The PDK used here is IHP SG13G2 with a modified .lib file: the timing, capacitance and power values were changed, while the .lef, .gds and wire RC files are unchanged. All results below are for the modified .lib, and differ from what the original PDK gives.

$ cat config.mk
export PLATFORM = ihp-sg13g2
export DESIGN_NAME = fifo_rd_stream_adapter
export DESIGN_NICKNAME = d
export VERILOG_FILES = /design/src/rtl/fifo_rd_stream_adapter.sv
export SDC_FILE = /design/constraint.sdc
export NUM_CORES = 1
export LEC_CHECK = 0
export ABC_CLOCK_PERIOD_IN_PS = 1060
export BUFFER_PORTS_ARGS = -buffer_cell sg13g2_buf_2
export CELL_PAD_IN_SITES_DETAIL_PLACEMENT = 0
export CELL_PAD_IN_SITES_GLOBAL_PLACEMENT = 1
export CORE_MARGIN = 20
export CORE_UTILIZATION = 44
export DETAILED_ROUTE_END_ITERATION = 7
export LIB_FILES = /design/modified/sg13g2_stdcell_typ_1p20V_25C.lib
export PLACE_DENSITY_LB_ADDON = 0.1
export SLEW_MARGIN = 10
export SYNTH_ARGS = -nofsm -noshare
export SYNTH_HDL_FRONTEND = slang
export SYNTH_SLANG_ARGS = --single-unit
$ cat constraint.sdc
create_clock -name rd_clk -period 1.06 [get_ports rd_clk]
set_input_delay 0.159 -clock rd_clk [delete_from_list [all_inputs] [get_ports rd_clk]]
set_output_delay 0.159 -clock rd_clk [all_outputs]
set_load 0.05 [all_outputs]
$ cat src/rtl/fifo_rd_stream_adapter.sv
// Read-side adapter for the async FIFO: issues credit-limited reads, absorbs the read
// latency in a small circular buffer and presents the words as a valid/ready stream.
module fifo_rd_stream_adapter #(
    parameter int DATA_WIDTH = 8,
    parameter int RD_LATENCY = 1,
    parameter int BUF_DEPTH  = 2,
    parameter int CNT_WIDTH  = 16
) (
    input  logic                  rd_clk,
    input  logic                  rd_rst,
    input  logic                  enable,
    input  logic                  fifo_empty,
    output logic                  fifo_rd_en,
    input  logic [DATA_WIDTH-1:0] fifo_rd_data,
    output logic                  m_valid,
    input  logic                  m_ready,
    output logic [DATA_WIDTH-1:0] m_data,
    output logic                  idle,
    output logic [CNT_WIDTH-1:0]  word_count
);

    localparam int PW = (BUF_DEPTH > 1) ? $clog2(BUF_DEPTH) : 1;
    localparam int OW = $clog2(BUF_DEPTH + RD_LATENCY + 1);
    localparam logic [PW-1:0] LAST_IDX = PW'(BUF_DEPTH - 1);
    localparam logic [OW-1:0] DEPTH_OW = OW'(BUF_DEPTH);

    logic [RD_LATENCY-1:0] inflight;
    logic [RD_LATENCY-1:0] inflight_next;
    logic [OW-1:0]         occ;
    logic [OW-1:0]         inflight_count;
    logic [OW-1:0]         pending;
    logic [PW-1:0]         head;
    logic [PW-1:0]         tail;
    logic [DATA_WIDTH-1:0] entry [BUF_DEPTH];
    logic                  push;
    logic                  pop;

    function automatic logic [PW-1:0] wrap_inc(input logic [PW-1:0] p);
        return (p == LAST_IDX) ? '0 : p + PW'(1);
    endfunction

    // NOTE: combinational blocks use blocking '=' and assign every output a default
    // first, so the accumulation reads in order and no latch is inferred.
    always_comb begin
        inflight_count = '0;
        for (int i = 0; i < RD_LATENCY; i++) begin
            inflight_count = inflight_count + OW'(inflight[i]);
        end
    end

    always_comb begin
        inflight_next    = inflight << 1;
        inflight_next[0] = fifo_rd_en;
    end

    assign push    = inflight[RD_LATENCY-1];
    assign pop     = m_valid & m_ready;
    assign pending = occ + inflight_count;

    // A word popped this cycle frees its slot immediately, hence the m_ready -> rd_en path.
    assign fifo_rd_en = !rd_rst && enable && !fifo_empty && ((pending - OW'(pop)) < DEPTH_OW);

    assign m_valid = (occ != '0);
    assign m_data  = entry[head];
    assign idle    = (occ == '0) && (inflight == '0);

    // NOTE: sequential state uses non-blocking '<=' so every register samples pre-edge values.
    // The buffer entries are reset as well, so m_data reads zero straight out of reset.
    always_ff @(posedge rd_clk or posedge rd_rst) begin
        if (rd_rst) begin
            inflight   <= '0;
            occ        <= '0;
            head       <= '0;
            tail       <= '0;
            word_count <= '0;
            for (int i = 0; i < BUF_DEPTH; i++) begin
                entry[i] <= '0;
            end
        end else begin
            inflight <= inflight_next;
            if (push) begin
                entry[tail] <= fifo_rd_data;
                tail        <= wrap_inc(tail);
            end
            if (pop) begin
                head <= wrap_inc(head);
            end
            case ({push, pop})
                2'b10:   occ <= occ + OW'(1);
                2'b01:   occ <= occ - OW'(1);
                default: occ <= occ;
            endcase
            if (pop && (word_count != '1)) begin
                word_count <= word_count + CNT_WIDTH'(1);
            end
        end
    end

endmodule

$ cat ihp-sg13g2_excerpts/config.mk
# Some lines of ihp-sg13g2/config.mk
# The design's config.mk overrides what is set with ?=.
export DONT_USE_CELLS += \
sg13g2_lgcp_1 \
sg13g2_sighold \
sg13g2_slgcp_1 \
sg13g2_dfrbp_2
export CORE_MARGIN ?= 17.5
export PLACE_DENSITY ?= 0.65
export MIN_ROUTING_LAYER    ?= Metal2
export MAX_ROUTING_LAYER    ?= Metal5
$ cat ihp-sg13g2_excerpts/tech.lef
# Some lines of ihp-sg13g2/lef/sg13g2_tech.lef
LAYER Metal2
  TYPE ROUTING ;
  DIRECTION VERTICAL ;
  PITCH 0.48 ;
  WIDTH 0.20 ;
END Metal2
LAYER Metal3
  TYPE ROUTING ;
  DIRECTION HORIZONTAL ;
  PITCH 0.42 ;
  WIDTH 0.20 ;
END Metal3
LAYER Metal4
  TYPE ROUTING ;
  DIRECTION VERTICAL ;
  PITCH 0.48 ;
  WIDTH 0.20 ;
END Metal4
LAYER Metal5
  TYPE ROUTING ;
  DIRECTION HORIZONTAL ;
  PITCH 0.42 ;
  WIDTH 0.20 ;
END Metal5
# Some lines of ihp-sg13g2/lef/sg13g2_stdcell.lef
SITE CoreSite
  CLASS CORE ;
  SIZE 0.48 BY 3.78 ;
END CoreSite
$ cat ihp-sg13g2_excerpts/setRC.tcl
# Some lines of ihp-sg13g2/setRC.tcl
# Resistance in kohm and capacitance in pF, per um of wire. Final timing uses extracted values instead.
set_layer_rc -layer Metal2 -resistance 2.53519E-03 -capacitance 1.69121E-04
set_layer_rc -layer Metal3 -resistance 1.54329E-03 -capacitance 1.82832E-04
set_layer_rc -layer Metal4 -resistance 6.31424E-04 -capacitance 1.66454E-04
set_layer_rc -layer Metal5 -resistance 6.84051E-04 -capacitance 8.57431E-05
set_wire_rc -signal -resistance 2.07259E-03 -capacitance 1.73072E-04
set_wire_rc -clock -resistance 2.48603E-03 -capacitance 1.44812E-04
$ cat ihp-sg13g2_excerpts/modified/cells.lib
/* modified .lib: these are not the original PDK's values */
/* An excerpt, not the whole library; the values are the modified ones that the flow read. It holds,
   for a selection of cell families, the type with the most instances after synthesis (run 1). Some
   cells of the worst setup path after synthesis (run 1) are included. Some of that path's arcs have
   their delay table, with only the index points near the path's slews and loads. Further tables are
   examples, with their first few index points only. Everything else is left out. */
/* /design/modified/sg13g2_stdcell_typ_1p20V_25C.lib (modified) */
library (sg13g2_stdcell_typ_1p20V_25C) {
  delay_model : table_lookup;
  capacitive_load_unit (1,pf);
  leakage_power_unit : "1pW";
  time_unit : "1ns";
  voltage_unit : "1V";
  nom_voltage : 1.2;
  power_lut_template (POWER_7x7ds1) {
    variable_1 : input_transition_time;
    variable_2 : total_output_net_capacitance;
  }
  lu_table_template (TIMING_DELAY_7x7ds1) {
    variable_1 : input_net_transition;
    variable_2 : total_output_net_capacitance;
  }
  power_lut_template (passive_POWER_7x1ds1) {
    variable_1 : input_transition_time;
  }
  cell (sg13g2_a21oi_1) {
    area : 9.072;
    cell_leakage_power : 111.043;
    pin (Y) {
      direction : "output";
      function : "!((A1*A2)+B1)";
      timing () {
        related_pin : "A1";
        timing_sense : negative_unate;
        timing_type : combinational;
        cell_rise (TIMING_DELAY_7x7ds1) {
          index_1 ("0.0186, 0.0966");
          index_2 ("0.001, 0.0234");
          values ( \
            "0.0417501, 0.159046", \
            "0.0646565, 0.187934" \
          );
        }
      }
    }
    pin (A1) {
      direction : "input";
      capacitance : 0.00226044;
    }
    pin (A2) {
      direction : "input";
      capacitance : 0.00228712;
    }
    pin (B1) {
      direction : "input";
      capacitance : 0.00215872;
    }
  }
  cell (sg13g2_and2_1) {
    area : 9.072;
    cell_leakage_power : 196.782;
    pin (X) {
      direction : "output";
      function : "(A*B)";
    }
    pin (A) {
      direction : "input";
      capacitance : 0.00241543;
    }
    pin (B) {
      direction : "input";
      capacitance : 0.00240931;
    }
  }
  cell (sg13g2_and4_1) {
    area : 14.5152;
    pin (X) {
      direction : "output";
      function : "(A*B*C*D)";
      timing () {
        related_pin : "D";
        timing_sense : positive_unate;
        timing_type : combinational;
        cell_rise (TIMING_DELAY_7x7ds1) {
          index_1 ("0.0186, 0.0966");
          index_2 ("0.001, 0.0234");
          values ( \
            "0.0977683, 0.15576", \
            "0.117333, 0.175594" \
          );
        }
      }
    }
    pin (A) {
      direction : "input";
      capacitance : 0.00225128;
    }
    pin (B) {
      direction : "input";
      capacitance : 0.002371;
    }
    pin (C) {
      direction : "input";
      capacitance : 0.00236663;
    }
    pin (D) {
      direction : "input";
      capacitance : 0.00237419;
    }
  }
  cell (sg13g2_buf_1) {
    area : 7.2576;
    cell_leakage_power : 189.745;
    pin (X) {
      direction : "output";
      function : "A";
      timing () {
        related_pin : "A";
        timing_sense : positive_unate;
        timing_type : combinational;
        cell_rise (TIMING_DELAY_7x7ds1) {
          index_1 ("0.0186, 0.0966");
          index_2 ("0.001, 0.0234");
          values ( \
            "0.0342936, 0.0795673", \
            "0.0572523, 0.102967" \
          );
        }
      }
    }
    pin (A) {
      direction : "input";
      capacitance : 0.00212759;
    }
  }
  cell (sg13g2_dfrbpq_1) {
    area : 48.9888;
    cell_leakage_power : 408.413;
    pin (Q) {
      direction : "output";
      function : "IQ";
      timing () {
        related_pin : "CLK";
        timing_sense : non_unate;
        timing_type : rising_edge;
        cell_rise (TIMING_DELAY_7x7ds1) {
          index_1 ("0.0186, 0.0966, 0.174");
          index_2 ("0.001, 0.0234, 0.039");
          values ( \
            "0.135991, 0.192754, 0.230439", \
            "0.168678, 0.225941, 0.263727", \
            "0.19101, 0.248168, 0.285944" \
          );
        }
      }
    }
    pin (CLK) {
      direction : "input";
      capacitance : 0.0026312;
      internal_power () {
        rise_power (passive_POWER_7x1ds1) {
          index_1 ("0.0186, 0.0966, 0.174");
          values ( \
            "0.00651761, 0.00628969, 0.00630527" \
          );
        }
      }
    }
    pin (D) {
      direction : "input";
      capacitance : 0.00134864;
    }
    pin (RESET_B) {
      direction : "input";
      capacitance : 0.00483233;
    }
    ff (IQ,IQN) {
      clear : "RESET_B'";
      clocked_on : "CLK";
      next_state : "D";
    }
  }
  cell (sg13g2_inv_1) {
    area : 5.4432;
    cell_leakage_power : 59.223;
    pin (Y) {
      direction : "output";
      function : "!(A)";
      timing () {
        related_pin : "A";
        timing_sense : negative_unate;
        timing_type : combinational;
        cell_rise (TIMING_DELAY_7x7ds1) {
          index_1 ("0.0186, 0.0966, 0.174");
          index_2 ("0.001, 0.0234, 0.039");
          values ( \
            "0.0183026, 0.0755582, 0.114042", \
            "0.0354517, 0.113367, 0.153384", \
            "0.0440188, 0.143317, 0.188001" \
          );
        }
      }
    }
    pin (A) {
      direction : "input";
      capacitance : 0.00266673;
    }
  }
  cell (sg13g2_mux2_1) {
    area : 18.144;
    cell_leakage_power : 421.24;
    pin (X) {
      direction : "output";
      function : "(!S*A0)+(S*A1)";
      timing () {
        related_pin : "A0";
        timing_sense : positive_unate;
        timing_type : combinational;
        cell_rise (TIMING_DELAY_7x7ds1) {
          index_1 ("0.0186, 0.0966");
          index_2 ("0.001, 0.0234, 0.039");
          values ( \
            "0.043547, 0.0824729, 0.10694", \
            "0.0631221, 0.102231, 0.126752" \
          );
        }
      }
      internal_power () {
        related_pin : "S";
        rise_power (POWER_7x7ds1) {
          index_1 ("0.0186, 0.0966, 0.174");
          index_2 ("0.001, 0.0234, 0.039");
          values ( \
            "0.00544606, 0.00567442, 0.00569092", \
            "0.00539126, 0.00560804, 0.00564308", \
            "0.00537254, 0.00554684, 0.0055838" \
          );
        }
      }
    }
    pin (A0) {
      direction : "input";
      capacitance : 0.00208541;
    }
    pin (A1) {
      direction : "input";
      capacitance : 0.00216346;
    }
    pin (S) {
      direction : "input";
      capacitance : 0.00378773;
    }
  }
  cell (sg13g2_nand4_1) {
    area : 10.8864;
    cell_leakage_power : 120.875;
    pin (Y) {
      direction : "output";
      function : "!(A*B*C*D)";
      timing () {
        related_pin : "A";
        timing_sense : negative_unate;
        timing_type : combinational;
        cell_rise (TIMING_DELAY_7x7ds1) {
          index_1 ("0.0186, 0.0966, 0.174");
          index_2 ("0.001, 0.0234");
          values ( \
            "0.0163526, 0.0544514", \
            "0.0315152, 0.0803988", \
            "0.039043, 0.10109" \
          );
        }
      }
    }
    pin (A) {
      direction : "input";
      capacitance : 0.00255522;
    }
    pin (B) {
      direction : "input";
      capacitance : 0.0026792;
    }
    pin (C) {
      direction : "input";
      capacitance : 0.00269587;
    }
    pin (D) {
      direction : "input";
      capacitance : 0.00266941;
    }
  }
  cell (sg13g2_nor3_1) {
    area : 9.072;
    cell_leakage_power : 137.872;
    pin (Y) {
      direction : "output";
      function : "!(A+B+C)";
      timing () {
        related_pin : "B";
        timing_sense : negative_unate;
        timing_type : combinational;
        cell_fall (TIMING_DELAY_7x7ds1) {
          index_1 ("0.0186, 0.0966");
          index_2 ("0.001, 0.0234");
          values ( \
            "0.0145009, 0.0407097", \
            "0.0294311, 0.06541" \
          );
        }
      }
    }
    pin (A) {
      direction : "input";
      capacitance : 0.00240878;
    }
    pin (B) {
      direction : "input";
      capacitance : 0.00241781;
    }
    pin (C) {
      direction : "input";
      capacitance : 0.00231901;
    }
  }
  cell (sg13g2_nor4_1) {
    area : 10.8864;
    pin (Y) {
      direction : "output";
      function : "!(A+B+C+D)";
      timing () {
        related_pin : "D";
        timing_sense : negative_unate;
        timing_type : combinational;
        cell_rise (TIMING_DELAY_7x7ds1) {
          index_1 ("0.0186, 0.0966, 0.174");
          index_2 ("0.039, 0.0648");
          values ( \
            "0.277769, 0.438374", \
            "0.291725, 0.452834", \
            "0.306007, 0.467128" \
          );
        }
      }
    }
    pin (A) {
      direction : "input";
      capacitance : 0.0023894;
    }
    pin (B) {
      direction : "input";
      capacitance : 0.0024024;
    }
    pin (C) {
      direction : "input";
      capacitance : 0.00237786;
    }
    pin (D) {
      direction : "input";
      capacitance : 0.00226607;
    }
  }
  cell (sg13g2_o21ai_1) {
    area : 9.072;
    cell_leakage_power : 150.702;
    pin (Y) {
      direction : "output";
      function : "!((A1+A2)*B1)";
      timing () {
        related_pin : "A1";
        timing_sense : negative_unate;
        timing_type : combinational;
        cell_rise (TIMING_DELAY_7x7ds1) {
          index_1 ("0.0186, 0.0966");
          index_2 ("0.001, 0.0234, 0.039");
          values ( \
            "0.0461206, 0.154303, 0.228379", \
            "0.0657903, 0.176662, 0.250934" \
          );
        }
      }
    }
    pin (A1) {
      direction : "input";
      capacitance : 0.00276467;
    }
    pin (A2) {
      direction : "input";
      capacitance : 0.00273929;
    }
    pin (B1) {
      direction : "input";
      capacitance : 0.0026319;
    }
  }
  cell (sg13g2_or2_1) {
    area : 9.072;
    cell_leakage_power : 93.0649;
    pin (X) {
      direction : "output";
      function : "(A+B)";
      timing () {
        related_pin : "A";
        timing_sense : positive_unate;
        timing_type : combinational;
        cell_rise (TIMING_DELAY_7x7ds1) {
          index_1 ("0.0186, 0.0966, 0.174");
          index_2 ("0.001, 0.0234");
          values ( \
            "0.043966, 0.095426", \
            "0.0729537, 0.124822", \
            "0.0916477, 0.144194" \
          );
        }
      }
    }
    pin (A) {
      direction : "input";
      capacitance : 0.00232062;
    }
    pin (B) {
      direction : "input";
      capacitance : 0.00215929;
    }
  }
  cell (sg13g2_xnor2_1) {
    area : 14.5152;
    cell_leakage_power : 169.447;
    pin (Y) {
      direction : "output";
      function : "!(A^B)";
      timing () {
        related_pin : "A";
        timing_sense : non_unate;
        timing_type : combinational;
        cell_rise (TIMING_DELAY_7x7ds1) {
          index_1 ("0.0186, 0.0966");
          index_2 ("0.001, 0.0234, 0.039");
          values ( \
            "0.0337256, 0.115577, 0.171335", \
            "0.0508014, 0.135521, 0.191505" \
          );
        }
      }
      internal_power () {
        related_pin : "B";
        rise_power (POWER_7x7ds1) {
          index_1 ("0.0186, 0.0966, 0.174");
          index_2 ("0.001, 0.0234, 0.039");
          values ( \
            "0.00540917, 0.00538669, 0.00526397", \
            "0.00517988, 0.00528708, 0.00526103", \
            "0.00518367, 0.00529656, 0.00525917" \
          );
        }
      }
    }
    pin (A) {
      direction : "input";
      capacitance : 0.00410391;
    }
    pin (B) {
      direction : "input";
      capacitance : 0.00371447;
    }
  }
}
# results with the modified .lib
==> Cells and area after synthesis (run 1), for the excerpt's cell types <==
{ "synth_cell_usage": {"columns": ["lib_cell", "count", "area_um2"], "rows": [
  ["dfrbpq_1", 37, 1812.6],
  ["mux2_1", 25, 453.6],
  ["xnor2_1", 11, 159.7],
  ["a21oi_1", 10, 90.7],
  ["nand4_1", 9, 98.0],
  ["inv_1", 9, 49.0],
  ["and2_1", 4, 36.3],
  ["nor3_1", 4, 36.3],
  ["o21ai_1", 4, 36.3],
  ["or2_1", 2, 18.1],
  ["buf_1", 2, 14.5],
  ["and4_1", 1, 14.5],
  ["nor4_1", 1, 10.9],
  ["other types (12)", 22, 234.1],
  ["total", 141, 3064.5]
]} }

==> Worst setup path after synthesis (run 1), arc by arc <==
No wires, ideal clock.
{ "synth_path_start": {"path_type": "input to register", "input_arrival_ns": 0.1590} }
{ "synth_arcs": {"columns": ["lib_cell", "pins", "edge_in_out", "input_slew_ns", "fanout", "output_load_pF", "cell_delay_ns"], "rows": [
  ["inv_1", "A to Y", "fall to rise", 0.0000, 4, 0.0094, 0.0340],
  ["and4_1", "D to X", "rise to rise", 0.0379, 1, 0.0024, 0.1063],
  ["nor3_1", "B to Y", "rise to fall", 0.0260, 2, 0.0036, 0.0190],
  ["nor4_1", "D to Y", "fall to rise", 0.0168, 2, 0.0513, 0.3542]
]} }
{ "synth_capture": {"t_arrival_ns": 0.6725, "required_time_ns": 0.8311, "path_slack_ns": 0.1587} }

# results with the modified .lib
==> flow_metrics.env, run 1 <==
export IMPL_status="completed"
export IMPL_taps=0
export IMPL_crit_chain="nand2b_1, a21oi_1, nor3_1, nor4_1, buf_2"
export IMPL_hold_viol_final=0
export IMPL_avgSynthCellArea_um2=21.73
export IMPL_diodes=0
export IMPL_cpPeakStageDelay_ns=0.20
export IMPL_fin_util_pct=54.45
export IMPL_num_vias=1177
export IMPL_vdd_drop_max_uv=7930
export IMPL_wl_per_cell_um=26.66
export IMPL_wl_metal2_mm=2.608
export IMPL_synth_seq_cells=37
export IMPL_grt_pass1_wl_mm=8.229
export IMPL_htreeDepth=3
export IMPL_worstPathMaxFanout=8
export IMPL_fin_tns_setup_ns=0
export IMPL_die_height_um=123.5
export IMPL_hold_start="fifo_empty"
export IMPL_leakage_nw=310.6
export IMPL_drt_initial_drc_count=34
export IMPL_cap_viol_max_count=0
export IMPL_cts_tree="built"
export IMPL_die_w_um=123.5
export IMPL_grt_setup_unrepaired="false"
export IMPL_wl_metal4_um=89
export IMPL_dr_pass1_iters=5
export IMPL_clockBufferDepth=2
export IMPL_cts_resized=0
export IMPL_cp_start_kind="flip-flop"
export IMPL_syn_inst=141
export IMPL_period_minus_slack_ns=0.8550
export IMPL_route_metal3_wl_mm=2.528
export IMPL_worstSetupEndpointType="output pin"
export IMPL_hpwl_mm=4.058
export IMPL_startpoint="inflight"
export IMPL_slew_limit_headroom_pct=91.66
export IMPL_r2r_start="occ[0]"
export IMPL_drive_gt1_share_pct=28.06
export IMPL_grt_use_total_pct=5.006
export IMPL_clock_fmax_mhz=1170
export IMPL_cts_setup_buffers=0
export IMPL_rows=21
export IMPL_ctsHoldBuffers=0
export IMPL_viasPerCell=6.005
export IMPL_nNetsFinal=208
export IMPL_period_share_pct=80.66
export IMPL_cp_required_ns=0.90
export IMPL_critPathBufInv=1
export IMPL_die_area_um2=15240
export IMPL_netlist_area_leader_share_pct=59.15
export IMPL_antenna_found_initial=0
export IMPL_synthesis_area_um2=3065
export IMPL_powerDensity_nw_per_um2=950.5
export IMPL_syn2layout_area_growth_pct=17.11
export IMPL_grt_max_degree=9
export IMPL_core_um2=6592
export IMPL_clock_skew_ns=0.005836
export IMPL_postRouteAntennaNets=0
export IMPL_tightest_slew_ns=0.2092
export IMPL_gp_congestion=0.5269
export IMPL_start_util_pct=46.49
export IMPL_synth_largest_area_cell="dfrbpq_1"
export IMPL_grt_pass1_vias=1251
export IMPL_synth_area_leaders="dfrbpq_1, mux2_1, xnor2_1"
export IMPL_drv_fanout=0
export IMPL_place_inst=184
export IMPL_wl_mm=5.226
export IMPL_clkSinkCount=37
export IMPL_worstHoldPathType="in -> reg"
export IMPL_cp_arrival_ns=0.70
export IMPL_ios=40
export IMPL_synthDistinctLibCells=25
export IMPL_yosysSeqAreaShare_pct=59.15
export IMPL_maxSlewViolCount=0
export IMPL_fin_cells=196
export IMPL_setup_viol=0
export IMPL_grt_ovfl_total=0
export IMPL_crit_family="flip-flops"
export IMPL_slowest_stage="dfrbpq_1"
export IMPL_io_buffers=39
export IMPL_crit_type="reg -> out"
export IMPL_clk_pin_slew_ns=0.03
export IMPL_root_buffer="buf_4"
export IMPL_drc=0
export IMPL_synth_nets=154
export IMPL_clkLatencyLatePin_ns=0.15
export IMPL_yosysWarnings=1
export IMPL_cts_made_buffers=9
[cell usage in the layout, fill, tap and decap left out]
master and count:
buf_2 41, o21ai_1 4, nor2_1 3, and2_1 4, nor4_1 1, nor3_1 4, nor2_2 1, inv_1 12
xor2_1 1, and4_1 1, a21oi_1 10, nor4_2 1, mux2_1 25, nand3_1 3, nand4_1 9, nor2b_1 2
buf_1 4, nor3_2 1, nand2_1 6, dfrbpq_1 37, or3_2 1, a21o_1 1, or2_1 2, nand2b_1 1
xnor2_1 11, buf_4 10
[per-stage QoR]
stage	worst slack [ns]	power (mW)	hold slack, ns	instance area [um2]
finish	0.2050	3.411	0.1012	3589
global route	0.1213	3.628	0.08540	3589
CTS	0.1869	3.478	0.09320	3589
detailed placement	0.3040	2.929	0.2206	3442
global placement	0.3508	2.886	0.2156	3442
floorplan	0.1587	2.559	0.2069	3065
[per-layer routing]
| layer | vias up | track usage, % | part of all wire, % |
|---|---|---|---|
| Metal5 | - | 0 | 0 |
| Metal4 | 0 | 0 | 1.7 |
| Metal3 | 11 | 8.690 | 48 |
| Metal2 | 532 | 11.65 | 50 |
| Metal1 | 634 | - | - |
[synth_stat cells]
library cell,n
a21o_1,1
a21oi_1,10
and2_1,4
and4_1,1
buf_1,2
buf_8,1
dfrbpq_1,37
inv_1,9
mux2_1,25
nand2_1,6
nand2b_1,1
nand3_1,3
nand4_1,9
nor2_1,3
nor2_2,1
nor2b_1,2
nor3_1,4
nor3_2,1
nor4_1,1
nor4_2,1
o21ai_1,4
or2_1,2
or3_2,1
xnor2_1,11
xor2_1,1
[registers in the layout, indices dropped and copies added, names as in the netlist]
name / flops
word_count: 16
occ: 2
entry: 16
head: 1
inflight: 1
tail: 1
[logic make-up (layout without fill, tap and decap cells)]
kind of cell	after synthesis	in the layout	synth area share [%]
multiplexers	25	25	14.80
XOR/XNOR	12	12	5.684
AND/OR/NAND/NOR	40	40	12.97
AO/OA/AOI/OAI	15	15	4.559
buffers and inverters	12	67	2.842
flip-flops	37	37	59.15
[report_power, final]
part / internal, mW / switching (mW) / total (mW)
sequential: 1.48 / 0.172 / 1.65
combinational: 0.372 / 0.868 / 1.24
clock: 0.215 / 0.306 / 0.521
total: 2.07 / 1.35 / 3.41
[layout make-up]
type | count | area [um2]
fill | 373 | 3003
sequential | 37 | 1813
multi-input combinational | 92 | 1165
timing repair buffer | 46 | 415.5
clock buffer | 9 | 130.6
inverter | 9 | 48.99
clock inverter | 3 | 16.33
[worst paths after layout]
path	endpoint	slack, ns	cells past startpoint
setup / recovery	fifo_rd_en	0.20	5
hold / removal	inflight	0.10	2
setup reg to reg	word_count[8]	0.33	5
hold reg to reg	tail	0.23	1
max in group asynchronous	entry[0]	0.55	4
min in group asynchronous	word_count[0]	0.29	2
(Power assumes the default switching activity.)
==> run 2, diff against run 1 <==
--- a/config.mk
+++ b/config.mk
@@ -5,7 +5,7 @@
 export SDC_FILE = /design/constraint.sdc
 export NUM_CORES = 1
 export LEC_CHECK = 0
-export ABC_CLOCK_PERIOD_IN_PS = 1060
+export ABC_CLOCK_PERIOD_IN_PS = 800
 export BUFFER_PORTS_ARGS = -buffer_cell sg13g2_buf_2
 export CELL_PAD_IN_SITES_DETAIL_PLACEMENT = 0
 export CELL_PAD_IN_SITES_GLOBAL_PLACEMENT = 1
==> constraint.sdc (replaced) <==
create_clock -name rd_clk -period 0.8 [get_ports rd_clk]
set_input_delay 0.12 -clock rd_clk [delete_from_list [all_inputs] [get_ports rd_clk]]
set_output_delay 0.12 -clock rd_clk [all_outputs]
set_load 0.05 [all_outputs]
# results with the modified .lib
==> run 2 against run 1 <==
Net effect: worst hold slack worse by 0.037 ns; non-clock buffer count up 8; utilization up 1.6 points; sequential share of layout area down 1.3 points; via count up 3.3%; final area up 2.9%; total power up 32%; combinational power up 33%; routed wire length up 0.34%; clock-buffer cell count unchanged.
==> flow_metrics.env, run 2 (same netlist as run 1, synthesis figures left out) <==
export IMPL_crit_type="reg -> out"
export IMPL_die_height_um=123.5
export IMPL_rows=21
export IMPL_antenna_found_initial=0
export IMPL_slowest_stage="dfrbpq_2"
export IMPL_reg_top3="entry (16), word_count (16), occ (2)"
export IMPL_crit_family="simple AND/OR/NAND/NOR gates"
export IMPL_nNetsFinal=216
export IMPL_postRouteAntennaNets=0
export IMPL_multiInputGateArea_um2=1188
export IMPL_seqCellArea_um2=1818
export IMPL_gp_congestion=0.5279
export IMPL_slew_limit_headroom_pct=92.45
export IMPL_die_area_um2=15240
export IMPL_drt_initial_drc_count=23
export IMPL_wl_metal4_um=49
export IMPL_mostFrequentLayoutCell="buf_2"
export IMPL_critPathBufInv=1
export IMPL_diodes=0
export IMPL_hpwl_mm=4.036
export IMPL_leakage_nw=303.6
export IMPL_fin_tns_setup_ns=0
export IMPL_clkSinkCount=37
export IMPL_maxSlewViolCount=0
export IMPL_cap_viol_max_count=0
export IMPL_cts_tree="built"
export IMPL_setup_viol=0
export IMPL_grt_pass1_vias=1262
export IMPL_final_cell_mix="buf_2, dfrbpq_1, mux2_1"
export IMPL_clkLatencyLatePin_ns=0.14
export IMPL_place_inst=185
export IMPL_status="completed"
export IMPL_hold_viol_final=0
export IMPL_wl_mm=5.244
export IMPL_htreeDepth=3
export IMPL_fillers=363
export IMPL_vdd_drop_max_uv=6690
export IMPL_drc=0
export IMPL_worstHoldPathType="in -> reg"
export IMPL_worstPathMaxFanout=6
export IMPL_start_util_pct=46.49
export IMPL_grt_max_degree=9
export IMPL_tightest_slew_ns=0.1893
export IMPL_clock_skew_ns=0.002726
export IMPL_cpPeakStageDelay_ns=0.17
export IMPL_cp_required_ns=0.68
export IMPL_crit_chain="nand2b_1, a21oi_2, nor3_2, nor4_2, buf_8"
export IMPL_powerDensity_nw_per_um2=1222
export IMPL_cts_made_buffers=9
export IMPL_syn2layout_area_growth_pct=20.49
export IMPL_grt_pass1_wl_mm=8.186
export IMPL_fin_cells=204
export IMPL_clock_fmax_mhz=1319
export IMPL_period_minus_slack_ns=0.7580
export IMPL_die_w_um=123.5
export IMPL_num_vias=1216
export IMPL_clockBufferDepth=2
export IMPL_dr_pass1_iters=4
export IMPL_worstSetupEndpointType="output pin"
export IMPL_drv_fanout=0
export IMPL_cp_start_kind="flip-flop"
export IMPL_period_share_pct=94.75
export IMPL_route_metal3_wl_mm=2.386
export IMPL_wl_per_cell_um=25.71
export IMPL_root_buffer="buf_4"
export IMPL_cp_arrival_ns=0.64
export IMPL_drive_gt1_share_pct=30.39
export IMPL_ios=40
export IMPL_wl_metal2_mm=2.808
export IMPL_grt_ovfl_total=0
export IMPL_grt_use_total_pct=4.906
export IMPL_io_buffers=39
export IMPL_clk_pin_slew_ns=0.03
export IMPL_taps=0
export IMPL_core_um2=6592
export IMPL_viasPerCell=5.961
[run 2: cell type report]
cell class	count	area share (%)
flip-flops and latches	37	49.24
multi-input cells	92	32.19
repair buffers	54	13.22
clock buffers	9	3.538
inverters	9	1.376
clock inverters	3	0.4423
[run 2: layer usage]
metal | GRT usage [%] | share of wire, % | vias up
Metal3 | 7.885 | 45 | 12
Metal5 | 0 | 0 | -
Metal2 | 12.27 | 54 | 556
Metal4 | 0 | 0.93 | 0
Metal1 | - | - | 648
[run 2: path summary, 6_finish.rpt]
path | from | to | slack (ns) | cells past startpoint
setup / recovery | inflight | fifo_rd_en | 0.04 | 5
hold / removal | fifo_empty | inflight | 0.06 | 2
hold reg to reg | tail | tail | 0.22 | 1
max in group asynchronous | rd_rst | word_count[7] | 0.39 | 4
setup reg to reg | occ[0] | word_count[9] | 0.10 | 5
min in group asynchronous | rd_rst | occ[1] | 0.20 | 2
[run 2: worst register-to-register path: cells and delay by family (launching register included)]
kind / cells / stage delay (ns)
flip-flops: 1 / 0.18
XOR/XNOR: 1 / 0.06
AO/OA/AOI/OAI: 1 / 0.11
buffers and inverters: 1 / 0.08
AND/OR/NAND/NOR: 2 / 0.16
[run 2: where the power goes]
part	total (mW)	internal (mW)	switching (mW)
combinational	1.65	0.502	1.15
sequential	2.19	1.96	0.229
clock	0.673	0.284	0.388
[run 2: what timing repair did]
item                                    CTS  global route
endpoints found under the hold margin     0             0
endpoints found under the setup margin    1             1
setup buffers                             0             7
gates cloned                              0             0
pin swaps                                 0             2
hold buffers                              0             0
gates resized for setup                   1             6
[run 2: through the flow]
stage / area (um2) / hold WS [ns] / worst slack, ns / total power, mW / utilization (%)
6_report: 3692 / 0.06433 / 0.04204 / 4.514 / 56.01
5_1_grt: 3692 / 0.05651 / -0.02676 / 4.786 / 56.01
4_1_cts: 3611 / 0.05365 / 0.02106 / 4.573 / 54.78
3_5_place_dp: 3462 / 0.2071 / 0.08978 / 3.876 / 52.52
3_3_place_gp: 3462 / 0.2044 / 0.1341 / 3.835 / 52.52
2_1_floorplan: 3077 / 0.2022 / 0.06646 / 3.392 / -
==> run 3, diff against run 2 <==
--- a/config.mk
+++ b/config.mk
@@ -14,6 +14,7 @@
 export DETAILED_ROUTE_END_ITERATION = 7
 export LIB_FILES = /design/modified/sg13g2_stdcell_typ_1p20V_25C.lib
 export PLACE_DENSITY_LB_ADDON = 0.1
+export SETUP_SLACK_MARGIN = 0.3
 export SLEW_MARGIN = 10
 export SYNTH_ARGS = -nofsm -noshare
 export SYNTH_HDL_FRONTEND = slang
# results with the modified .lib
==> run 3 against run 2 <==
Net effect: sequential share of layout area decreased by 10 points; critical path depth unchanged; register-to-register slack is essentially flat; first-iteration DRC count up 140%; total power grew 18%; maximum frequency grew 1.6%; cell count rose by 20%; worst setup slack better by 0.012 ns; worst hold slack hardly changed; clock skew is 0.0021 ns higher; clock power is 8.3% higher; final area up 28%; critical path type unchanged; critical endpoint unchanged; largest cell class unchanged; highest routed layer unchanged.
==> flow_metrics.env, run 3 (same netlist as run 1, synthesis figures left out) <==
export IMPL_place_inst=188
export IMPL_timing_hold_ws_ns=0.06442
export IMPL_vdd_drop_max_uv=8869
export IMPL_wl_mm=6.441
export IMPL_period_minus_slack_ns=0.7462
export IMPL_ios=40
export IMPL_cp_arrival_ns=0.63
export IMPL_cp_required_ns=0.68
export IMPL_io_buffers=39
export IMPL_gp_congestion=0.5347
export IMPL_worstSetupEndpointType="output pin"
export IMPL_drv_fanout=0
export IMPL_critPathBufInv=1
export IMPL_drive_gt1_share_pct=47.13
export IMPL_syn2layout_area_growth_pct=54.11
export IMPL_wl_metal2_mm=3.564
export IMPL_grt_ovfl_total=0
export IMPL_clock_skew_ns=0.004833
export IMPL_grt_use_total_pct=5.528
export IMPL_die_height_um=123.5
export IMPL_fin_cells=244
export IMPL_period_share_pct=93.27
export IMPL_clock_fmax_mhz=1340
export IMPL_viasPerCell=5.660
export IMPL_cpPeakStageDelay_ns=0.17
export IMPL_ff2ff_setup_slack_ns=0.11
export IMPL_slowest_stage="dfrbpq_2"
export IMPL_setup_viol=0
export IMPL_drc=0
export IMPL_cp_start_kind="flip-flop"
export IMPL_root_buffer="buf_4"
export IMPL_fillers=283
export IMPL_crit_chain="nand2b_1, a21oi_2, nor3_2, nor4_2, buf_8"
export IMPL_multiInputGateArea_um2=1265
export IMPL_wl_metal4_um=107
export IMPL_grt_setup_unrepaired="true"
export IMPL_diodes=0
export IMPL_nNetsFinal=253
export IMPL_hpwl_mm=4.071
export IMPL_core_um2=6592
export IMPL_hold_viol_final=0
export IMPL_status="completed"
export IMPL_clk_pin_slew_ns=0.03
export IMPL_leakage_nw=250.6
export IMPL_clockBufferDepth=2
export IMPL_antenna_found_initial=0
export IMPL_ctsHoldBuffers=0
export IMPL_crit_type="reg -> out"
export IMPL_grt_pass1_wl_mm=9.252
export IMPL_reg_top3="entry (16), word_count (16), occ (2)"
export IMPL_num_vias=1381
export IMPL_postRouteAntennaNets=0
export IMPL_taps=0
export IMPL_tightest_slew_ns=0.1542
export IMPL_cap_viol_max_count=0
export IMPL_final_cell_mix="buf_8, buf_1, mux2_1"
export IMPL_seqCellArea_um2=1849
export IMPL_die_area_um2=15240
export IMPL_clkLatencyLatePin_ns=0.14
export IMPL_drt_initial_drc_count=55
export IMPL_worstHoldPathType="in -> reg"
export IMPL_htreeDepth=3
export IMPL_cts_tree="built"
export IMPL_grt_max_degree=9
export IMPL_worstPathMaxFanout=4
export IMPL_slew_limit_headroom_pct=93.85
export IMPL_die_w_um=123.5
export IMPL_rows=21
export IMPL_crit_family="flip-flops"
export IMPL_fin_tns_setup_ns=0
export IMPL_grt_pass1_vias=1429
export IMPL_mostFrequentLayoutCell="buf_8"
export IMPL_wl_per_cell_um=26.40
export IMPL_clkSinkCount=37
export IMPL_start_util_pct=46.49
export IMPL_powerDensity_nw_per_um2=1129
export IMPL_cts_made_buffers=9
export IMPL_maxSlewViolCount=0
export IMPL_dr_pass1_iters=4
export IMPL_route_metal3_wl_mm=2.769
-- run 3: path summary, 6_finish.rpt --
| check | startpoint | end | cells past startpoint |
|---|---|---|---|
| worst max-delay path | inflight | fifo_rd_en | 5 |
| worst min-delay path | fifo_empty | inflight | 2 |
| max in group asynchronous | rd_rst | entry[3] | 4 |
| worst min register to register | entry[15] | entry[15] | 1 |
| worst max register to register | occ[0] | word_count[10] | 7 |
| min in group asynchronous | rd_rst | inflight | 2 |
-- run 3: layer usage --
layer,track usage [%],vias to the layer above,part of all wire [%]
Metal1,-,731,-
Metal2,13.75,632,55
Metal3,8.943,18,43
Metal4,0,0,1.7
Metal5,0,-,0
-- run 3: layout make-up --
class                      instances  area share, %
clock buffer                      12          3.227
clock inverter                     3         0.3458
inverter                           9          1.153
multi-input combinational         92          26.78
sequential                        37          39.15
timing repair buffer              91          29.35
-- run 3: timing repair --
item / in CTS / in global routing
endpoints found under the setup margin: 61 / 62
pin swaps: 18 / 10
setup buffers: 24 / 17
hold endpoints to repair: 0 / 0
resized for setup: 83 / 17
-- run 3: per-stage QoR --
step / utilization (%) / total power [mW] / area (um2) / setup WS [ns]
after floorplan: - / 3.428 / 3126 / 0.1348
after global placement: 53.40 / 3.865 / 3520 / 0.1457
after detailed placement: 53.40 / 3.907 / 3520 / 0.1352
after CTS: 67.80 / 5.266 / 4469 / 0.06036
after global routing: 71.65 / 5.616 / 4723 / 0.005465
final: 71.65 / 5.334 / 4723 / 0.05382
-- run 3: power breakdown --
part           internal [mW]  switching, mW
Clock                  0.313          0.416
Sequential              1.98          0.283
Combinational           1.02           1.32
